File: src/rtl/shift_exec_pipe.sv
// Two-stage RV32I shift execute unit: decode + operand prep in S1, log right shifter feeding S2.
// Optional saturating handshake counters are built when SHIFT_STATS_EN is defined.
module shift_exec_pipe #(
    parameter int XLEN = 32,
    parameter int TAGW = 5
) (
    input  logic            clk,
    input  logic            rst_n,
    input  logic            flush,
    input  logic            in_valid,
    output logic            in_ready,
    input  logic [2:0]      in_funct3,
    input  logic            in_funct7b5,
    input  logic            in_use_imm,
    input  logic [XLEN-1:0] in_rs1,
    input  logic [XLEN-1:0] in_rs2,
    input  logic [4:0]      in_imm,
    input  logic [TAGW-1:0] in_tag,
    output logic            out_valid,
    input  logic            out_ready,
    output logic [XLEN-1:0] out_result,
    output logic [TAGW-1:0] out_tag,
    output logic            out_illegal,
    output logic [15:0]     stat_ops,
    output logic [15:0]     stat_illegal
);

    localparam int SHW = 5;

    typedef enum logic [1:0] {
        OP_SLL = 2'd0,
        OP_SRL = 2'd1,
        OP_SRA = 2'd2,
        OP_ILL = 2'd3
    } op_e;

    function automatic logic [XLEN-1:0] rev(input logic [XLEN-1:0] v);
        logic [XLEN-1:0] r;
        for (int i = 0; i < XLEN; i++) begin
            r[i] = v[XLEN-1-i];
        end
        return r;
    endfunction

    // Only the low five bits of rs2 carry the shift amount.
    logic unused_rs2;
    assign unused_rs2 = ^in_rs2[XLEN-1:SHW];

    op_e             dec_op;
    logic            dec_ill;
    logic [SHW-1:0]  dec_shamt;
    logic [XLEN-1:0] dec_opnd;

    always_comb begin
        // NOTE: every output gets a default first so no path can infer a latch.
        dec_op  = OP_ILL;
        dec_ill = 1'b1;
        if (in_funct3 == 3'b001 && !in_funct7b5) begin
            dec_op  = OP_SLL;
            dec_ill = 1'b0;
        end else if (in_funct3 == 3'b101) begin
            dec_op  = in_funct7b5 ? OP_SRA : OP_SRL;
            dec_ill = 1'b0;
        end
        dec_shamt = in_use_imm ? in_imm : in_rs2[SHW-1:0];
        // SLL rides the right shifter on a bit-reversed operand.
        dec_opnd  = (dec_op == OP_SLL) ? rev(in_rs1) : in_rs1;
    end

    logic            s1_valid;
    op_e             s1_op;
    logic [SHW-1:0]  s1_shamt;
    logic [XLEN-1:0] s1_opnd;
    logic [TAGW-1:0] s1_tag;
    logic            s1_ill;

    logic            s2_valid;
    logic            s2_adv;

    assign s2_adv   = s1_valid && (!s2_valid || out_ready);
    assign in_ready = !flush && (!s1_valid || s2_adv);

    // NOTE: pipeline data registers are reset too, so out_* read as zero out of reset.
    always_ff @(posedge clk or negedge rst_n) begin
        if (!rst_n) begin
            s1_valid <= 1'b0;
            s1_op    <= OP_ILL;
            s1_shamt <= '0;
            s1_opnd  <= '0;
            s1_tag   <= '0;
            s1_ill   <= 1'b0;
        end else if (flush) begin
            s1_valid <= 1'b0;
        end else if (in_ready) begin
            // NOTE: non-blocking assignments so every flop samples pre-edge values.
            s1_valid <= in_valid;
            if (in_valid) begin
                s1_op    <= dec_op;
                s1_shamt <= dec_shamt;
                s1_opnd  <= dec_opnd;
                s1_tag   <= in_tag;
                s1_ill   <= dec_ill;
            end
        end
    end

    // Logarithmic right shifter: level g shifts by 2**g when shamt[g] is set.
    logic [SHW:0][XLEN-1:0] lvl;
    logic                   fill;
    logic [XLEN-1:0]        s1_result;

    assign fill   = (s1_op == OP_SRA) && s1_opnd[XLEN-1];
    assign lvl[0] = s1_opnd;

    for (genvar g = 0; g < SHW; g++) begin : g_shift
        localparam int D = 1 << g;
        assign lvl[g+1] = s1_shamt[g] ? {{D{fill}}, lvl[g][XLEN-1:D]} : lvl[g];
    end

    assign s1_result = s1_ill             ? '0
                     : (s1_op == OP_SLL)  ? rev(lvl[SHW])
                     :                      lvl[SHW];

    always_ff @(posedge clk or negedge rst_n) begin
        if (!rst_n) begin
            s2_valid    <= 1'b0;
            out_result  <= '0;
            out_tag     <= '0;
            out_illegal <= 1'b0;
        end else if (flush) begin
            s2_valid <= 1'b0;
        end else if (s2_adv) begin
            s2_valid    <= 1'b1;
            out_result  <= s1_result;
            out_tag     <= s1_tag;
            out_illegal <= s1_ill;
        end else if (out_ready) begin
            s2_valid <= 1'b0;
        end
    end

    assign out_valid = s2_valid;

`ifdef SHIFT_STATS_EN
    logic        out_fire;
    logic [15:0] ops_q;
    logic [15:0] ill_q;

    // flush outranks the output handshake, so a flushed result is never counted.
    assign out_fire = s2_valid && out_ready && !flush;

    always_ff @(posedge clk or negedge rst_n) begin
        if (!rst_n) begin
            ops_q <= '0;
            ill_q <= '0;
        end else if (out_fire) begin
            if (ops_q != 16'hFFFF) ops_q <= ops_q + 16'd1;
            if (out_illegal && ill_q != 16'hFFFF) ill_q <= ill_q + 16'd1;
        end
    end

    assign stat_ops     = ops_q;
    assign stat_illegal = ill_q;
`else
    assign stat_ops     = '0;
    assign stat_illegal = '0;
`endif

endmodule

File: config.mk
export PLATFORM = ihp-sg13g2
export DESIGN_NAME = shift_exec_pipe
export DESIGN_NICKNAME = d
export VERILOG_FILES = /design/src/rtl/shift_exec_pipe.sv
export SDC_FILE = /design/constraint.sdc
export NUM_CORES = 1
export LEC_CHECK = 0
export BUFFER_PORTS_ARGS = -buffer_cell sg13g2_buf_2
export CAP_MARGIN = 15
export CORE_MARGIN = 18
export CORE_UTILIZATION = 52
export DETAILED_ROUTE_END_ITERATION = 8
export GPL_TIMING_DRIVEN = 0
export PLACE_DENSITY = 0.82
export SLEW_MARGIN = 20
export SYNTH_ARGS = -nofsm -noshare
export SYNTH_HDL_FRONTEND = slang
export SYNTH_SLANG_ARGS = --single-unit
File: constraint.sdc
create_clock -name clk -period 1.38 [get_ports clk]
set_clock_uncertainty 0.15 [all_clocks]
set_input_delay 0.207 -clock clk [delete_from_list [all_inputs] [get_ports clk]]
set_output_delay 0.207 -clock clk [all_outputs]
set_load 0.1 [all_outputs]
==> flow_summary_export.csv, run 1 <==
group,metric,value,unit
synthesis,synth_compound_area_frac,0.158,
grt,grt_antenna_before_repair,0,
pwr,swShare,0.324,
layout,area_growth,39.6,%
worst_setup_path,critical_path_class,"reg -> reg",
timing,tightest_slew,365,ps
cts,cts_tree,"built",
synthesis,seq_area_frac_synth,0.345,
worst_setup_path,critPathLaunchType,"flop",
synthesis,synthTopCellsByArea,"dfrbpq_1 (35%), mux4_1 (13%), mux2_1 (11%), o21ai_1 (6.2%), a21oi_1 (4.9%)",
pwr,clock_power_share,0.237,
timing,finalWorstSetupSlack,-311,ps
worst_setup_path,worstPathBufferInverterCount,7,
min_path,min_delay_path_depth,3,
worst_setup_path,r2r_start,"s1_shamt[1]",
flow_run,maxCapViolations,0,
min_path,hp-start,"in_rs1[23]",
worst_setup_path,r2r_setup_slack,-310,ps
cts,htree_num_levels,4,
layout,drive_above_1_share,0.271,
pwr,power_frac_seq,0.365,
worst_setup_path,reg2reg_depth,11,
worst_setup_path,crit_chain,"buf_16 > buf_16 > buf_16 > buf_16 > buf_16 > buf_16 > buf_8 > mux4_1 > mux4_1 > mux2_1 > a21o_1",
layout,final_nets,1137,
layout,utilization,0.735,
synthesis,ys.flop_type,"dfrbpq_1",
route,wl,35.1,mm
grt,grt_max_degree,17,
timing,slew_viol_final,0,
route,wl_per_cell,33.0,um
cts,clkTransAtPathRegs,30,ps
min_path,hold_path.class,"in -> reg",
synthesis,synth_comb_area_leader,"multiplexers",
layout,diodes,0,
synthesis,yosys.area.top_type,"dfrbpq_1",
synthesis,synth-seq-cells,85,
worst_setup_path,crit_top_cell,"buf_16",
synthesis,syn_area,12100,sq um
timing,min_period,1690,ps
die,num_rows,40,
route,drt_iter0_markers,562,
die,coreArea,22900,sq um
timing,period_share,1.23,
placement,place_hpwl,24.7,mm
timing,slew-limit-headroom,0.855,
worst_setup_path,r2r-end,"out_result[28]",
synthesis,synthSimpleGateAreaFrac,0.159,
synthesis,yosys.area_share.xor_xnor,0.00120,
pwr,irDropWorstVdd,0.0119,V
route,ant_nets,0,
worst_setup_path,required,1410,ps
die,start_util,0.526,
route,vias_per_cell,6.87,
worst_setup_path,critical_path.slowest_cell,"dfrbpq_2",
cts,worstSkewPairLatency,300,ps
worst_setup_path,slowest_delay,230,ps
worst_setup_path,worst_setup_path_end_kind,"flop",
grt,gr-total-overflow,0,
cts,cts.sinks,85,
synthesis,synth_cells,750,
timing,setup-tns-final,-7980,ps
pwr,power_frac_comb,0.398,
placement,gp_congestion,0.563,
die,die_area,35500,sq um
timing,whs,5.07,ps
timing,fanout_violations,1,
worst_setup_path,crit_path_start,"s1_shamt[1]",
pwr,powerDensity,653,nW/um^2
pwr,intPower,7.45,mW
cts,cts_buffers,17,
die,io_pins,156,
route,vias,7295,
placement,dp_slack,-1050,ps
worst_setup_path,critPathTopFamily,"multiplexers",
pwr,power.switching,3.56,mW
outcome,violations,"max-fanout violations, negative setup slack",
outcome,status,"finished, violations left",
min_path,holdPathEnd,"s1_opnd[8]",
worst_setup_path,arrival,1730,ps
synthesis,synth_warnings,1,
timing,rsz0062_at_grt,"yes",
die,die_h,188,um
worst_setup_path,worstPathMaxFanout,8,
synthesis,yosysUniqueCellTypes,36,
grt,grt_pass1_wl,51.5,mm
synthesis,yosysTopAreaCellShare,0.345,
grt,grt_util_all_layers,0.126,
route,drc,0,
pwr,leakage,556,nW
cts,cts_root_buf,"buf_8",
synthesis,syn_avg_cell_area,16.1,sq um
timing,hold_viol,0,
timing,finalSetupViolCount,32,
synthesis,synth.area.mux_share,0.238,
die,tapCellCount,0,
placement,io_buffer_count,95,
timing,fmax,592,MHz
cts,cts_buffer_depth,2,
die,die_w,188,um
pwr,total_power,11.0,mW
grt,grt_pass1_vias,7094,
route,dr.pass1.iters,5,
## layout make-up
type / count / area [sq um]
clock inverters: 11 / 59.9
tie cells: 32 / 232
multi-input cells: 539 / 6940
flip-flops and latches: 85 / 4170
repair buffers: 258 / 3250
plain buffers: 106 / 1340
fillers: 918 / 6090
inverters: 14 / 98.0
clock buffers: 17 / 749
## how the worst max path moves through the flow
stage	slack, ps	cells after the start	to
after floorplan	-180	7	s1_op[1]
after global placement	-290	1	out_result[30]
after detailed placement	-1050	12	out_result[6]
after CTS	-270	13	out_result[15]
after global routing	-350	12	out_result[15]
final	-310	11	out_result[28]
## metal layers
| metal | track usage | routed length, um | share of wire | vias up |
|---|---|---|---|---|
| Metal2 | 0.316 | 16800 | 0.48 | 3432 |
| Metal4 | 0.0143 | 3440 | 0.098 | 34 |
| Metal5 | 0.00312 | 274 | 0.0078 | - |
| Metal3 | 0.187 | 14500 | 0.41 | 491 |
| Metal1 | - | - | - | 3338 |
## cells in the mapped netlist (2+ instances only)
cell type / instances
nand2_1: 75
inv_1: 12
buf_8: 8
a221oi_1: 15
buf_16: 2
nor2b_1: 38
nor2_1: 50
buf_2: 33
or2_1: 9
nand3_1: 10
buf_4: 4
a21o_1: 9
inv_2: 2
and2_1: 10
o21ai_1: 82
nor3_1: 18
nand3b_1: 3
a21oi_1: 65
mux2_1: 73
or3_1: 2
buf_1: 64
nand2b_1: 9
a22oi_1: 21
mux4_1: 40
dfrbpq_1: 85
## cell families after synthesis
logic type,Yosys count
other,1
AO/OA/AOI/OAI,193
flip-flops,85
AND/OR/NAND/NOR,231
XOR/XNOR,1
buffers and inverters,125
multiplexers,114
## placed cells by master, fill, tap and decap left out, types with 10 or more instances in the layout
cell type / netlist / routed
o21ai_1: 82 / 82
nor3_2: 1 / 11
a21oi_2: 1 / 11
mux4_1: 40 / 40
nand2_2: 1 / 10
nor2_1: 50 / 39
tielo: 1 / 32
buf_16: 2 / 38
inv_1: 12 / 19
nand2_1: 75 / 66
a221oi_1: 15 / 15
dfrbpq_1: 85 / 82
buf_2: 33 / 139
nor2b_1: 38 / 36
mux2_1: 73 / 69
a22oi_1: 21 / 21
nor2_2: 1 / 12
a21oi_1: 65 / 55
nand3_1: 10 / 10
buf_1: 64 / 123
dlygate4sd3_1: 0 / 35
buf_4: 4 / 21
buf_8: 8 / 25
## registers in the layout, summed over array words and instances (netlist names)
register,flops
s1_ill,1
s1_tag,5
out_valid,1
out_result,32
s1_opnd,32
out_illegal,1
s1_valid,1
s1_shamt,5
s1_op,2
out_tag,5
## power by group through the flow
stage	combinational [mW]	sequential [mW]	clock (mW)
2_1_floorplan	2.02	4.74	0
5_1_grt	4.56	4.05	2.72
3_3_place_gp	3.50	4.01	0
6_report	4.38	4.02	2.61
4_1_cts	4.09	3.99	2.61
3_5_place_dp	3.65	4.02	0
## stage by stage
stage	instance area, sq um	cells
after global routing	16800	1062
after global placement	13300	876
after floorplan	12500	781
after CTS	16300	1041
final	16800	1062
after detailed placement	13800	949
## worst reg2reg max path, delay by kind of cell, from the launching register on
kind,cells,stage delay [ps]
muxes,3,550
AOI/OAI and AO/OA,1,120
buffers and inverters,7,530
DFF,1,230
## timing repair
| item | CTS | global route |
|---|---|---|
| endpoints found under the setup margin | 79 | 71 |
| pin swaps | 46 | 34 |
| endpoints found under the hold margin | 35 | 0 |
| setup buffers | 32 | 26 |
| hold buffers | 35 | 0 |
| resized for setup | 141 | 62 |
(Power assumes the default switching activity.)
==> run 2: changes to the inputs <==
--- a/config.mk
+++ b/config.mk
@@ -9,8 +9,8 @@
 export CAP_MARGIN = 15
 export CORE_MARGIN = 18
 export CORE_UTILIZATION = 52
+export CTS_BUF_LIST = sg13g2_buf_16
 export DETAILED_ROUTE_END_ITERATION = 8
-export GPL_TIMING_DRIVEN = 0
 export PLACE_DENSITY = 0.82
 export SLEW_MARGIN = 20
 export SYNTH_ARGS = -nofsm -noshare
==> flow_summary_export.csv, run 2 (same netlist as run 1, synthesis figures left out) <==
group,metric,value,unit
outcome,status,"finished, violations left",
outcome,violations,"max-fanout violations, negative setup slack",
cts,clkTransAtPathRegs,30,ps
worst_setup_path,critical_path_class,"reg -> reg",
timing,period_share,1.19,
layout,fin_cells,1061,
route,vias,6967,
route,wl,31.3,mm
layout,final_nets,1136,
grt,gr-total-overflow,0,
layout,area_growth,31.3,%
layout,diodes,0,
die,die_h,188,um
worst_setup_path,worst_setup_path_end_kind,"flop",
grt,grt_pass1_wl,46.7,mm
worst_setup_path,crit_chain,"buf_8 > nand3b_1 > o21ai_1 > buf_1 > o21ai_1 > nand3_1 > a221oi_1 > buf_2 > a21oi_1",
timing,slew-limit-headroom,0.902,
route,vias_per_cell,6.57,
timing,finalWorstSetupSlack,-266,ps
layout,mostFrequentLayoutCells,"buf_1 (171), buf_2 (139), o21ai_1 (82), dfrbpq_1 (82)",
timing,fanout_violations,1,
route,highest_layer,"Metal5",
route,drt-metal2-wl,14.9,mm
pwr,power.switching,3.45,mW
pwr,power_frac_comb,0.380,
die,num_rows,40,
worst_setup_path,critical_path.slowest_cell,"dfrbpq_2",
cts,cts_root_buf,"buf_16",
timing,finalSetupViolCount,32,
grt,grt_util_all_layers,0.114,
timing,rsz0062_at_grt,"yes",
die,die_w,188,um
flow_run,maxCapViolations,0,
cts,worstSkewPairLatency,220,ps
layout,drive_above_1_share,0.229,
route,dr.pass1.iters,5,
worst_setup_path,worstPathBufferInverterCount,3,
route,wl_per_cell,29.5,um
worst_setup_path,worstPathMaxFanout,8,
cts,cts_buffers,17,
worst_setup_path,slowest_delay,280,ps
pwr,swShare,0.319,
worst_setup_path,critPathLaunchType,"flop",
pwr,leakage,588,nW
pwr,irDropWorstVdd,0.0105,V
cts,cts.sinks,85,
worst_setup_path,arrival,1590,ps
die,die_area,35500,sq um
timing,slew_viol_final,0,
die,start_util,0.526,
die,io_pins,156,
worst_setup_path,critPathTopFamily,"compound AO/OA/AOI/OAI gates",
placement,gp_congestion,0.564,
min_path,hold_path.class,"in -> reg",
route,dr_wl_metal3,13.1,mm
layout,reg.largest.list,"out_result: 32 flops, s1_opnd: 32 flops",
timing,min_period,1650,ps
pwr,power_frac_seq,0.378,
route,ant_nets,0,
layout,final_common_cell,"buf_1",
timing,tightest_slew,246,ps
route,drc,0,
placement,dp_cells,1008,
worst_setup_path,required,1330,ps
worst_setup_path,crit_top_cell,"o21ai_1",
die,tapCellCount,0,
cts,cts_buffer_depth,2,
cts,htree_num_levels,4,
route,wl_metal4,3.18,mm
grt,grt_antenna_before_repair,0,
pwr,powerDensity,682,nW/um^2
route,drt_iter0_markers,643,
grt,grt_pass1_vias,6841,
die,coreArea,22900,sq um
timing,hold_viol,0,
cts,cts_tree,"built",
pwr,total_power,10.8,mW
placement,place_hpwl,23.6,mm
placement,io_buffer_count,96,
grt,grt_max_degree,17,
pwr,intPower,7.36,mW
timing,fmax,608,MHz
pwr,clock_power_share,0.242,
[run 2: cell types whose count changed in the layout (fill, tap and decap cells not counted), sizes merged]
cell,change
dlygate4sd3,-33
buf,+32
[run 2: path summary, 6_finish.rpt]
path | end | from | depth (start not counted) | slack (ps)
setup / recovery | out_result[21] | s1_shamt[1] | 9 | -270
hold / removal | s1_tag[4] | in_tag[4] | 2 | 30
setup reg to reg | out_result[21] | s1_shamt[1] | 9 | -270
hold reg to reg | s1_opnd[0] | s1_opnd[0] | 2 | 140
max in group asynchronous | out_result[27] | rst_n | 4 | 540
min in group asynchronous | s1_opnd[0] | rst_n | 1 | 100
[run 2: final cells by class]
type	count	area, sq um
Timing Repair Buffer	363	3710
Clock inverter	11	59.9
Sequential cell	85	4170
Tie cell	32	232
Clock buffer	17	771
Multi-Input combinational cell	539	6820
Inverter	14	87.1
Fill cell	1021	7090
[run 2: through the flow]
step | cell area (sq um) | setup TNS (ps) | utilization | hold slack [ps] | setup WS [ps]
after floorplan | 12500 | -7550 | - | 112 | -181
after global placement | 14400 | -4470 | 0.627 | 131 | -202
after detailed placement | 14400 | -5590 | 0.627 | 133 | -243
after CTS | 15600 | -4420 | 0.682 | 11.9 | -177
after global routing | 15800 | -8060 | 0.691 | 14.9 | -308
final | 15800 | -6100 | 0.691 | 33.7 | -266
[run 2: power by group through the flow]
stage / logic (mW) / registers (mW) / clock network (mW)
after floorplan: 2.02 / 4.74 / 0
after global placement: 3.67 / 4.08 / 0
after detailed placement: 3.74 / 4.09 / 0
after CTS: 3.92 / 4.08 / 2.64
after global routing: 4.31 / 4.13 / 2.75
final: 4.11 / 4.09 / 2.62
[run 2: routing by layer]
layer	up-vias	global-route usage
Metal5	-	0
Metal4	21	0.0188
Metal3	419	0.170
Metal2	3195	0.282
Metal1	3332	-
[run 2: timing repair]
item | 4_1_cts | 5_1_grt
endpoints found under the setup margin | 32 | 48
gates cloned | 0 | 0
pin swaps | 28 | 23
setup buffers | 16 | 10
resized for setup | 50 | 17
endpoints found under the hold margin | 2 | 0
hold buffers | 2 | 0
==> run 3: changes to the inputs <==
--- a/config.mk
+++ b/config.mk
@@ -11,7 +11,7 @@
 export CORE_UTILIZATION = 52
 export CTS_BUF_LIST = sg13g2_buf_16
 export DETAILED_ROUTE_END_ITERATION = 8
-export PLACE_DENSITY = 0.82
+export PLACE_DENSITY = 0.86
 export SLEW_MARGIN = 20
 export SYNTH_ARGS = -nofsm -noshare
 export SYNTH_HDL_FRONTEND = slang
==> flow_summary_export.csv, run 3 (same netlist as run 1, synthesis figures left out) <==
group,metric,value,unit
flow_run,maxCapViolations,0,
cts,cts.sinks,85,
layout,final_nets,1163,
pwr,total_power,10.8,mW
route,vias_per_cell,6.44,
placement,dp_slack,-207,ps
layout,mostFrequentLayoutCells,"buf_1 (185), buf_2 (154), o21ai_1 (82)",
grt,grt_pass1_wl,47.9,mm
cts,cts_buffer_depth,2,
timing,fmax,628,MHz
pwr,powerDensity,674,nW/um^2
worst_setup_path,worstPathMaxFanout,7,
pwr,intPower,7.38,mW
grt,grt_util_all_layers,0.117,
pwr,power.switching,3.44,mW
cts,cts_buffers,17,
timing,rsz0062_at_grt,"yes",
worst_setup_path,worst_setup_path_end_kind,"flop",
timing,finalWorstSetupSlack,-212,ps
outcome,status,"finished, violations left",
route,ant_nets,0,
pwr,clock_power_share,0.241,
route,wl_per_cell,29.1,um
layout,area_growth,33.1,%
worst_setup_path,critical_path_class,"reg -> reg",
min_path,hold_path.class,"in -> reg",
placement,io_buffer_count,96,
cts,cts_tree,"built",
timing,slew_viol_final,0,
die,die_h,188,um
route,drt_iter0_markers,579,
timing,finalSetupViolCount,32,
worst_setup_path,required,1330,ps
route,dr_wl_metal3,12.9,mm
route,vias,7002,
route,drt-metal2-wl,16.0,mm
layout,reg.largest.list,"out_result: 32 flops, s1_opnd: 32 flops",
grt,grt_max_degree,17,
worst_setup_path,critPathLaunchType,"flop",
worst_setup_path,arrival,1540,ps
placement,gp_congestion,0.554,
die,num_rows,40,
cts,clkTransAtPathRegs,20,ps
cts,htree_num_levels,4,
route,wl_metal4,2.63,mm
timing,tightest_slew,257,ps
die,start_util,0.526,
die,coreArea,22900,sq um
timing,fanout_violations,1,
die,io_pins,156,
die,tapCellCount,0,
route,dr.pass1.iters,5,
pwr,power_frac_seq,0.373,
grt,grt_antenna_before_repair,0,
timing,hold_viol,0,
timing,period_share,1.15,
cts,cts_root_buf,"buf_16",
timing,min_period,1590,ps
grt,grt_pass1_vias,6795,
die,die_w,188,um
cts,worstSkewPairLatency,220,ps
timing,slew-limit-headroom,0.897,
layout,diodes,0,
route,drc,0,
layout,drive_above_1_share,0.231,
layout,final_common_cell,"buf_1",
outcome,violations,"max-fanout violations, negative setup slack",
pwr,swShare,0.318,
grt,gr-total-overflow,0,
worst_setup_path,r2r_setup_slack,-210,ps
route,wl,31.6,mm
die,die_area,35500,sq um
placement,place_hpwl,24.7,mm
timing,whs,55.3,ps
pwr,irDropWorstVdd,0.0177,V
pwr,leakage,571,nW
pwr,power_frac_comb,0.386,
==> run 3: worst max-delay path, cell delays in order (launching register included) <==
cell      delay, ps
dfrbpq_2        190
buf_8           100
buf_16           80
mux2_2          180
mux4_1          230
nor3_1           50
or4_1           220
a221oi_1        150
mux2_1          120
==> run 3: stage by stage <==
step | std cells | setup TNS (ps) | utilization | instance area, sq um
3_5_place_dp | 1034 | -5560 | 0.640 | 14700
3_3_place_gp | 1033 | -3520 | 0.640 | 14700
2_1_floorplan | 781 | -7550 | - | 12500
5_1_grt | 1088 | -7340 | 0.700 | 16100
4_1_cts | 1082 | -4630 | 0.696 | 16000
6_report | 1088 | -5200 | 0.700 | 16100
==> run 3: timing repair <==
item	in CTS	in global routing
hold buffers	6	0
endpoints found under the hold margin	6	0
pin swaps	32	21
setup buffers	15	7
endpoints found under the setup margin	38	54
gates resized for setup	37	14
==> run 3: per-layer routing <==
| metal | up-vias | share of wire | GRT usage |
|---|---|---|---|
| Metal1 | 3394 | - | - |
| Metal2 | 3209 | 0.50 | 0.307 |
| Metal4 | 12 | 0.083 | 0.00952 |
| Metal5 | - | 0.0046 | 0 |
| Metal3 | 387 | 0.41 | 0.168 |
==> run 3: path summary, 6_finish.rpt <==
kind                           startpoint        endpoint  cells past startpoint
hold / removal                  in_tag[4]       s1_tag[4]                      2
setup / recovery              s1_shamt[1]  out_result[31]                      8
max in group asynchronous           rst_n  out_result[30]                      3
hold reg to reg            out_result[15]  out_result[15]                      2
setup reg to reg              s1_shamt[1]  out_result[31]                      8
min in group asynchronous           rst_n      s1_opnd[1]                      2
==> run 3: final cells by class <==
cell class / instances / area [sq um]
timing repair buffer: 390 / 3930
tie: 32 / 232
clock inverter: 11 / 59.9
clock buffer: 17 / 771
inverter: 14 / 81.6
multi-input combinational: 539 / 6820
sequential: 85 / 4170
fill: 1045 / 6870
==> run 3: power by group through the flow <==
stage                     Sequential (mW)  Combinational [mW]  Clock [mW]
after global placement               4.04                3.77           0
after global routing                 4.07                4.39        2.73
final                                4.04                4.17        2.61
after floorplan                      4.74                2.02           0
after detailed placement             4.06                3.87           0
after CTS                            4.04                4.07        2.64
